**src/rtl/mlp_seq_classifier.sv**
```systemverilog
`timescale 1ns/1ps
`default_nettype none
// ============================================================================
// Module      : mlp_seq_classifier
// Description : Time-multiplexed two-layer fixed-point MLP classifier. A single
//               signed MAC is shared across every hidden and output neuron.
//               Pixels and weights/biases come from external synchronous
//               memories (1-cycle read latency). Hidden activations are held in
//               an internal buffer. An iterative argmax produces the result.
//
// Ports:
//   clk          system clock
//   rst_n        asynchronous active-low reset
//   start        begin one classification (honoured only in IDLE)
//   in_addr      input-buffer read address
//   in_data      signed pixel, valid the cycle after in_addr
//   w_addr       weight-memory read address
//   w_data       signed weight/bias, valid the cycle after w_addr
//   busy         high from start acceptance through the done cycle
//   done         one-cycle completion pulse
//   class_idx    winning class index
//   class_score  winning class score
//
// Revision    : 1.0 - initial release
// ============================================================================
module mlp_seq_classifier #(
    parameter int IN_SIZE = 784,
    parameter int HID_N   = 10,
    parameter int OUT_N   = 10,
    parameter int DW      = 16,
    parameter int FRAC    = 8,
    parameter int ACC_W   = 40
) (
    input  logic                                                   clk,
    input  logic                                                   rst_n,
    input  logic                                                   start,
    output logic [$clog2(IN_SIZE)-1:0]                             in_addr,
    input  logic signed [DW-1:0]                                   in_data,
    output logic [$clog2(HID_N*(IN_SIZE+1)+OUT_N*(HID_N+1))-1:0]   w_addr,
    input  logic signed [DW-1:0]                                   w_data,
    output logic                                                   busy,
    output logic                                                   done,
    output logic [$clog2(OUT_N)-1:0]                               class_idx,
    output logic signed [DW-1:0]                                   class_score
);

    localparam int c_iaw  = $clog2(IN_SIZE);
    localparam int c_waw  = $clog2(HID_N*(IN_SIZE+1)+OUT_N*(HID_N+1));
    localparam int c_ow   = $clog2(OUT_N);
    // Per-neuron input counter must reach N (the bias slot) for either layer.
    localparam int c_cmax = (IN_SIZE > HID_N) ? IN_SIZE : HID_N;
    localparam int c_cw   = $clog2(c_cmax + 1);
    localparam int c_nmax = (HID_N > OUT_N) ? HID_N : OUT_N;
    localparam int c_nw   = $clog2(c_nmax + 1);

    typedef enum logic [3:0] {
        S_IDLE    = 4'd0,
        S_H_MAC   = 4'd1,
        S_H_DRAIN = 4'd2,
        S_H_WB    = 4'd3,
        S_O_MAC   = 4'd4,
        S_O_DRAIN = 4'd5,
        S_O_WB    = 4'd6,
        S_ARGMAX  = 4'd7,
        S_DONE    = 4'd8
    } state_t;

    state_t                      state_q, state_d;
    logic [c_cw-1:0]             cnt_q, cnt_d;
    logic [c_nw-1:0]             nidx_q, nidx_d;
    logic [c_ow-1:0]             aidx_q, aidx_d;
    logic signed [ACC_W-1:0]     acc_q, acc_d;
    logic [c_iaw-1:0]            in_addr_q, in_addr_d;
    logic [c_waw-1:0]            w_addr_q, w_addr_d;
    logic                        busy_q, busy_d;
    logic                        done_q, done_d;
    logic [c_ow-1:0]             class_idx_q, class_idx_d;
    logic signed [DW-1:0]        class_score_q, class_score_d;
    logic [c_ow-1:0]             best_idx_q, best_idx_d;
    logic signed [DW-1:0]        best_score_q, best_score_d;
    logic signed [DW-1:0]        hid_buf_q [HID_N];
    logic signed [DW-1:0]        hid_buf_d [HID_N];
    logic signed [DW-1:0]        score_q [OUT_N];
    logic signed [DW-1:0]        score_d [OUT_N];

    logic signed [DW-1:0]        hid_op;
    logic signed [DW-1:0]        mac_x;
    logic signed [2*DW-1:0]      prod;
    logic signed [ACC_W-1:0]     prod_ext;
    logic signed [ACC_W-1:0]     bias_ext;
    logic signed [DW-1:0]        wb_val;
    logic signed [DW-1:0]        cand_score;
    logic                        cand_better;

    // Arithmetic right shift by FRAC, then clamp to signed DW.
    function automatic logic signed [DW-1:0] sat_shift(input logic signed [ACC_W-1:0] a);
        logic signed [ACC_W-1:0] s;
        logic [ACC_W-DW:0]       hi;
        s  = a >>> FRAC;
        hi = s[ACC_W-1:DW-1];
        if ((&hi) || (~|hi)) begin
            return s[DW-1:0];
        end else if (s[ACC_W-1]) begin
            return {1'b1, {(DW-1){1'b0}}};
        end else begin
            return {1'b0, {(DW-1){1'b1}}};
        end
    endfunction

    // Operand/score muxes. In MAC cycle k (k>=1) the returning data belongs
    // to the address issued in cycle k-1, hence the hidden index cnt-1.
    always_comb begin
        hid_op = '0;
        for (int j = 0; j < HID_N; j++) begin
            if (cnt_q == c_cw'(j + 1)) begin
                hid_op = hid_buf_q[j];
            end
        end
        cand_score = '0;
        for (int j = 0; j < OUT_N; j++) begin
            if (aidx_q == c_ow'(j)) begin
                cand_score = score_q[j];
            end
        end
    end

    assign mac_x       = (state_q == S_H_MAC) ? in_data : hid_op;
    assign prod        = mac_x * w_data;
    assign prod_ext    = {{(ACC_W-2*DW){prod[2*DW-1]}}, prod};
    assign bias_ext    = {{(ACC_W-DW-FRAC){w_data[DW-1]}}, w_data, {FRAC{1'b0}}};
    assign wb_val      = sat_shift(acc_q);
    // Strict greater-than keeps the lowest index on ties.
    assign cand_better = (aidx_q == '0) || (cand_score > best_score_q);

    always_comb begin
        state_d       = state_q;
        cnt_d         = cnt_q;
        nidx_d        = nidx_q;
        aidx_d        = aidx_q;
        acc_d         = acc_q;
        in_addr_d     = in_addr_q;
        w_addr_d      = w_addr_q;
        busy_d        = busy_q;
        done_d        = 1'b0;
        class_idx_d   = class_idx_q;
        class_score_d = class_score_q;
        best_idx_d    = best_idx_q;
        best_score_d  = best_score_q;
        hid_buf_d     = hid_buf_q;
        score_d       = score_q;

        case (state_q)
            S_IDLE: begin
                if (start) begin
                    state_d = S_H_MAC;
                    cnt_d   = '0;
                    nidx_d  = '0;
                    busy_d  = 1'b1;
                end
            end
            S_H_MAC: begin
                acc_d = (cnt_q == '0) ? '0 : acc_q + prod_ext;
                if (cnt_q == c_cw'(IN_SIZE)) begin
                    state_d = S_H_DRAIN;
                end else begin
                    cnt_d = cnt_q + c_cw'(1);
                end
            end
            S_H_DRAIN: begin
                acc_d   = acc_q + bias_ext;
                state_d = S_H_WB;
            end
            S_H_WB: begin
                for (int j = 0; j < HID_N; j++) begin
                    if (nidx_q == c_nw'(j)) begin
                        hid_buf_d[j] = wb_val[DW-1] ? '0 : wb_val;
                    end
                end
                cnt_d = '0;
                if (nidx_q == c_nw'(HID_N - 1)) begin
                    nidx_d  = '0;
                    state_d = S_O_MAC;
                end else begin
                    nidx_d  = nidx_q + c_nw'(1);
                    state_d = S_H_MAC;
                end
            end
            S_O_MAC: begin
                acc_d = (cnt_q == '0) ? '0 : acc_q + prod_ext;
                if (cnt_q == c_cw'(HID_N)) begin
                    state_d = S_O_DRAIN;
                end else begin
                    cnt_d = cnt_q + c_cw'(1);
                end
            end
            S_O_DRAIN: begin
                acc_d   = acc_q + bias_ext;
                state_d = S_O_WB;
            end
            S_O_WB: begin
                for (int j = 0; j < OUT_N; j++) begin
                    if (nidx_q == c_nw'(j)) begin
                        score_d[j] = wb_val;
                    end
                end
                cnt_d = '0;
                if (nidx_q == c_nw'(OUT_N - 1)) begin
                    nidx_d  = '0;
                    aidx_d  = '0;
                    state_d = S_ARGMAX;
                end else begin
                    nidx_d  = nidx_q + c_nw'(1);
                    state_d = S_O_MAC;
                end
            end
            S_ARGMAX: begin
                if (cand_better) begin
                    best_idx_d   = aidx_q;
                    best_score_d = cand_score;
                end
                if (aidx_q == c_ow'(OUT_N - 1)) begin
                    state_d       = S_DONE;
                    done_d        = 1'b1;
                    class_idx_d   = cand_better ? aidx_q : best_idx_q;
                    class_score_d = cand_better ? cand_score : best_score_q;
                end else begin
                    aidx_d = aidx_q + c_ow'(1);
                end
            end
            S_DONE: begin
                busy_d  = 1'b0;
                state_d = S_IDLE;
            end
            default: begin
                state_d = S_IDLE;
                busy_d  = 1'b0;
            end
        endcase

        // Addresses are registered, so they are computed for the cycle about
        // to be entered. Weight addresses are contiguous across all neurons
        // of both layers, so w_addr simply advances on every MAC cycle.
        if ((state_d == S_H_MAC) || (state_d == S_O_MAC)) begin
            w_addr_d = (state_q == S_IDLE) ? '0 : w_addr_q + c_waw'(1);
            if ((state_d == S_H_MAC) && (cnt_d < c_cw'(IN_SIZE))) begin
                in_addr_d = cnt_d[c_iaw-1:0];
            end
        end
    end

    always_ff @(posedge clk or negedge rst_n) begin
        if (!rst_n) begin
            state_q       <= S_IDLE;
            cnt_q         <= '0;
            nidx_q        <= '0;
            aidx_q        <= '0;
            acc_q         <= '0;
            in_addr_q     <= '0;
            w_addr_q      <= '0;
            busy_q        <= 1'b0;
            done_q        <= 1'b0;
            class_idx_q   <= '0;
            class_score_q <= '0;
            best_idx_q    <= '0;
            best_score_q  <= '0;
            for (int j = 0; j < HID_N; j++) begin
                hid_buf_q[j] <= '0;
            end
            for (int j = 0; j < OUT_N; j++) begin
                score_q[j] <= '0;
            end
        end else begin
            state_q       <= state_d;
            cnt_q         <= cnt_d;
            nidx_q        <= nidx_d;
            aidx_q        <= aidx_d;
            acc_q         <= acc_d;
            in_addr_q     <= in_addr_d;
            w_addr_q      <= w_addr_d;
            busy_q        <= busy_d;
            done_q        <= done_d;
            class_idx_q   <= class_idx_d;
            class_score_q <= class_score_d;
            best_idx_q    <= best_idx_d;
            best_score_q  <= best_score_d;
            hid_buf_q     <= hid_buf_d;
            score_q       <= score_d;
        end
    end

    assign in_addr     = in_addr_q;
    assign w_addr      = w_addr_q;
    assign busy        = busy_q;
    assign done        = done_q;
    assign class_idx   = class_idx_q;
    assign class_score = class_score_q;

endmodule
`default_nettype wire

```
**config.mk**
```make
export PLATFORM = ihp-sg13g2
export DESIGN_NAME = mlp_seq_classifier
export DESIGN_NICKNAME = d
export VERILOG_FILES = /design/src/rtl/mlp_seq_classifier.sv
export SDC_FILE = /design/constraint.sdc
export NUM_CORES = 2
export LEC_CHECK = 0
export ABC_AREA = 1
export ABC_CLOCK_PERIOD_IN_PS = 5400
export BUFFER_PORTS_ARGS = -buffer_cell sg13g2_buf_2
export CELL_PAD_IN_SITES_DETAIL_PLACEMENT = 0
export CELL_PAD_IN_SITES_GLOBAL_PLACEMENT = 1
export CORE_ASPECT_RATIO = 1.75
export CORE_MARGIN = 25
export CORE_UTILIZATION = 45
export DETAILED_ROUTE_END_ITERATION = 10
export MAX_ROUTING_LAYER = Metal4
export PLACE_DENSITY_LB_ADDON = 0.08
export SETUP_SLACK_MARGIN = 0.05
export SLEW_MARGIN = 20
export SYNTH_ARGS = -nofsm -noshare
export SYNTH_HDL_FRONTEND = slang
export SYNTH_SLANG_ARGS = --single-unit
```
**constraint.sdc**
```tcl
create_clock -name clk -period 5.4 [get_ports clk]
set_input_delay 0.81 -clock clk [delete_from_list [all_inputs] [get_ports clk]]
set_output_delay 0.81 -clock clk [all_outputs]
set_load 0.01 [all_outputs]
```
Yosys cells after proc, flatten, opt, wreduce, memory -nomap -nowiden
Cells that the tools add are included.
Word-level totals
  output and inout port bits: 45
  RAM bits: 0
  input port bits: 35
  latch bits: 0
  memory bits (read-only): 0
  logic and storage cells: 177
  memories kept: 0
  flip-flop bits (word level): 447
Operators by class
  reduce and logical (&&, ||, !) cells: 43
  div/mod/pow operators: 0
  multiplexer cells: 50
  shift operators: 0
  $mul: 1
  equal/unequal tests: 41
  bitwise logic cells: 1
  $lt $le $gt $ge: 2
  add/subtract/negate cells: 6
Operators by type and width (count)
  $mux W16: 24
  $pmux W40 S2: 1
  $eq A4 B3 Y1 const B: 13
  $reduce_and A2 Y1: 24
  $add A40 B24 Y40: 1
  $add A40 B40 Y40: 1
  $eq A10 B3 Y1 const B: 4
  $mux W40: 1
  $pmux W10 S4: 1
  $mux W4: 9
  $mul A16 B16 Y32: 1
  $pmux W4 S8: 1
  $eq A10 B4 Y1 const B: 3
  $mux W10: 3
  $eq A4 B2 Y1 const B: 6
  $eq A10 B2 Y1 const B: 2
  $reduce_and A17 Y1: 1
  $reduce_or A17 Y1: 1
  $eq A4 B1 Y1 const B: 4
  $eq A4 B4 Y1 const B: 4
  $gt A16 B16 Y1: 1
  $pmux W4 S2: 2
  $mux W15: 1
  $add A13 B1 Y13 const B: 1
  other kinds (21): 34

Logic depth before layout (Yosys ltp)
  depth after elaboration: 16
  mapped depth: 75
  mapped depth without buffers: 70

Least setup slack after synthesis
Ideal clock, no wire load.
  kind: register to register
  from: register cnt_q[7]
  to: register acc_q[39]
  library setup time: 0.123 ns
  stages on the path, launching flop included: 60
  slack: 0.123 ns
  arrival time: 5.154 ns
  buffers on the path: 9
  data required time: 5.277 ns
  clock period less this slack: 5.277 ns
  cell sequence: dfrbpq_1 buf_16 nor2_2 nand2_2 nor3_2 buf_8 buf_8 nand2_1 buf_4 nor2_1 nor3_1 nand3_1 buf_8 nand2_2 buf_8 buf_16 nor2_2 xnor2_1 [... 24 more ...] nand3_1 a21oi_2 o21ai_1 nand2_1 nand2_1 nand2_1 xnor2_1 buf_4 buf_16 xnor2_1 nand2_1 nor3_1 nand3_1 nand2_1 nand2_1 nand2_1 nand2_1 a21oi_1
On the way
  word-level cells in the longest chain between the ends: 16
  elaborated cells between the ends (all ways): 26
  those cells by class: add/sub: 1; mul: 1; eq/ne: 10; mux: 13; reduce/logical: 1
RTL lines
  start: declaration: line 69  | logic [c_cw-1:0] cnt_q, cnt_d;
  start signal: assignment: line 274  | cnt_q <= cnt_d;
  $eq A10 B1 Y1: line 115  | if (cnt_q == c_cw'(j + 1)) begin
  $mux W16 (10 in series): line 115
  $mux W16: line 127  | assign mac_x = (state_q == S_H_MAC) ? in_data : hid_op;
  $mul A16 B16 Y32: line 128  | assign prod = mac_x * w_data;
  $add A40 B40 Y40: line 162, 189
  $mux W40 *: line 162, 189
  $pmux W40 S2 *: line 152  | case (state_q)
  end signal: assignment: line 257  | acc_q <= '0;
  end signal: assignment: line 277  | acc_q <= acc_d;
  end: declaration: line 72  | logic signed [ACC_W-1:0] acc_q, acc_d;
Mark *: on every way between the ends. The rest lies on a longest branch, timed or not.
A chain may end at the register's enable or synchronous reset.

Worst setup path after layout
  from: register cnt_q[7]
  to: register acc_q[18]
The elaborated chain is that of the path after synthesis.

==> results.sh <==
export IMPL_outcome="complete, but fails checks"
export IMPL_violations="negative setup slack"
export IMPL_finalHoldViolations=0
export IMPL_ys_ff_latch=436
export IMPL_antenna_found_initial=0
export IMPL_cp_arrival_ns=6.39
export IMPL_final_cell_count_no_fill=6549
export IMPL_dieArea_um2=184000
export IMPL_cts_root_buf="buf_16"
export IMPL_placedCellCount=6308
export IMPL_clkSinkCount=436
export IMPL_pre_cts_ws_ns=-0.673
export IMPL_syn2layout_area_growth_pct=21.8
export IMPL_layout_nets=6584
export IMPL_ys_warn_count=1
export IMPL_final_common_cell="buf_1"
export IMPL_synth_area_um2=63800
export IMPL_drtPass1Iterations=5
export IMPL_drive_above_1_share_pct=8.83
export IMPL_syn_inst=5046
export IMPL_start_kind="register"
export IMPL_io_pins=80
export IMPL_synth_cell_types=38
export IMPL_gp_congestion=0.610
export IMPL_io_buffers=79
export IMPL_drv_fanout=0
export IMPL_grt_overflow_total=0
export IMPL_cts_max_path_buffers=3
export IMPL_grt_pass1_wl_um=239000
export IMPL_min_period_ns=6.23
export IMPL_critPathKind="register to register"
export IMPL_num_vias=37000
export IMPL_detail_route_wl_per_cell_um=23.8
export IMPL_clkTransAtPathRegs_ns=0.03
export IMPL_rsz0062_at_grt="true"
export IMPL_setup_violations=15
export IMPL_grt_usage_pct=15.0
export IMPL_cp_end_kind="register"
export IMPL_worst_slack_ns=-0.831
export IMPL_vias_per_cell=5.65
export IMPL_yosys_most_used_dff="dfrbpq_1"
export IMPL_ant_nets=0
export IMPL_diodes=0
export IMPL_slew_headroom_pct=69.9
export IMPL_fin_worst_skew_ns=0.0142
export IMPL_cts_buffers=64
export IMPL_max_stage_delay_ns=0.20
export IMPL_clock_latency_ns=0.30
export IMPL_fp_dieH_um=548
export IMPL_cts_tree="built"
export IMPL_post_route_util_pct=55.2
export IMPL_grt_max_degree=9
export IMPL_worst_pin_slew_ns=0.755
export IMPL_cp_common_cell="buf_1"
export IMPL_synth_avg_cell_area_um2=12.7
export IMPL_hp_class="register to register"
export IMPL_grt_pass1_vias=35100
export IMPL_cp_max_fo=6
export IMPL_crit_slowest_cell="xor2_1"
export IMPL_slew_viol_final=0
export IMPL_start_util_pct=45.4
export IMPL_drtIter0Drc=2287
export IMPL_fin_crit_sh_pct=115
export IMPL_dieWidth_um=335
export IMPL_syn_num_nets=5081
export IMPL_nWellTaps=0
export IMPL_drt_total_wl_um=156000
export IMPL_drc_errors=0
export IMPL_max_freq_ghz=0.160
export IMPL_final_cell_mix="1546 x buf_1, 803 x nand2_1, 552 x nor2_1, 450 x o21ai_1, 440 x inv_1"
export IMPL_dp_hpwl_um=128000
export IMPL_critical_path_required_ns=5.56
export IMPL_timing_max_cap_violations=0
export IMPL_yosysSeqAreaShare_pct=33.5
export IMPL_core_area_um2=141000
export IMPL_htreeDepth=3
export IMPL_std_cell_rows=131
==> stage by stage <==
| step | TNS [ns] | area (um2) | hold slack [ns] |
|---|---|---|---|
| after floorplan | 0 | 63800 | 0.266 |
| after global placement | -4.56 | 73100 | 0.276 |
| after detailed placement | -5.51 | 73100 | 0.279 |
| after CTS | -5.18 | 77200 | 0.287 |
| after global routing | -16.55 | 77700 | 0.296 |
| final | -6.94 | 77700 | 0.284 |
==> kinds of logic (layout without fill, tap and decap cells) <==
| family | Yosys count | after routing | synth area share (%) |
|---|---|---|---|
| multiplexers | 10 | 10 | 0.284 |
| AND/OR/NAND/NOR | 2299 | 2299 | 29.6 |
| XOR/XNOR | 524 | 524 | 11.9 |
| AO/OA/AOI/OAI | 972 | 972 | 14.8 |
| buffers and inverters | 805 | 2308 | 9.91 |
| flip-flops | 436 | 436 | 33.5 |
==> path summary, 6_finish.rpt <==
path / from / to / slack, ns / depth (start not counted)
worst min register to register: in_addr[4]$_DFFE_PN0P_ / in_addr[4]$_DFFE_PN0P_ / 0.28 / 2
worst max register to register: cnt_q[7]$_DFF_PN0_ / acc_q[18]$_DFFE_PN0P_ / -0.83 / 64
max in group asynchronous: rst_n / hid_buf_q[71]$_DFFE_PN0P_ / 3.20 / 7
worst max-delay path: cnt_q[7]$_DFF_PN0_ / acc_q[18]$_DFFE_PN0P_ / -0.83 / 64
worst min-delay path: in_addr[4]$_DFFE_PN0P_ / in_addr[4]$_DFFE_PN0P_ / 0.28 / 2
min in group asynchronous: rst_n / class_score[1]$_DFFE_PN0P_ / 0.79 / 1
==> Yosys cell counts (32+ instances only) <==
library cell	count	area share, %
buf_1	233	2.6
and2_1	59	0.84
o21ai_1	450	6.4
nor2b_1	135	1.9
a21o_1	66	1.3
a22oi_1	105	1.8
nor3_1	41	0.58
nand4_1	32	0.55
inv_1	445	3.8
a21oi_1	313	4.4
nand3_1	296	4.2
nand2_1	835	9.5
dfrbpq_1	436	33
xnor2_1	290	6.6
buf_8	36	1.3
xor2_1	234	5.3
nand2_2	126	2.1
nand2b_1	98	1.4
nor2_2	41	0.70
nor2_1	566	6.4
==> timing repair <==
action                                  in CTS  in global routing
hold buffers                                 0                  0
resized for setup                           37                 56
pin swaps                                   55                 88
setup buffers                              130                 53
endpoints found under the hold margin        0                  0
cloned                                       0                  0
endpoints found under the setup margin      13                 21
==> layout make-up <==
class                   count  area (um2)
clock inverters             1        10.9
fillers                  8565       63000
repair buffers           1765       14300
multi-input cells        3805       36400
flip-flops and latches    436       21400
clock buffers              65        2950
inverters                 477        2750
==> layer usage <==
metal / wire [um] / up-vias / GRT usage [%] / share of wire (%)
Metal1: - / 19600 / - / -
Metal2: 91700 / 16400 / 30.9 / 59
Metal3: 54500 / 1041 / 13.7 / 35
Metal4: 9670 / 0 / 0.710 / 6.2
Metal5: 0 / - / - / 0
==> sequential cells by signal, summed over array words and instances, names as in the netlist, 3 cells and up <==
signal / count
score_q: 160
hid_buf_q: 150
acc_q: 40
best_score_q: 16
class_score: 16
w_addr: 13
cnt_q: 10
in_addr: 10
aidx_q: 4
best_idx_q: 4
class_idx: 4
nidx_q: 4
state_q: 3
==> critical path: cells and delay by family (launching register included) <==
| family | cells | cell delay, ns |
|---|---|---|
| simple gates | 15 | 1.23 |
| compound gates | 3 | 0.22 |
| flops | 1 | 0.18 |
| buf+inv | 34 | 2.63 |
| xor+xnor | 12 | 1.84 |
Power is not shown: default switching activity piles up to over one toggle a cycle in this logic, so the estimate is an artifact.
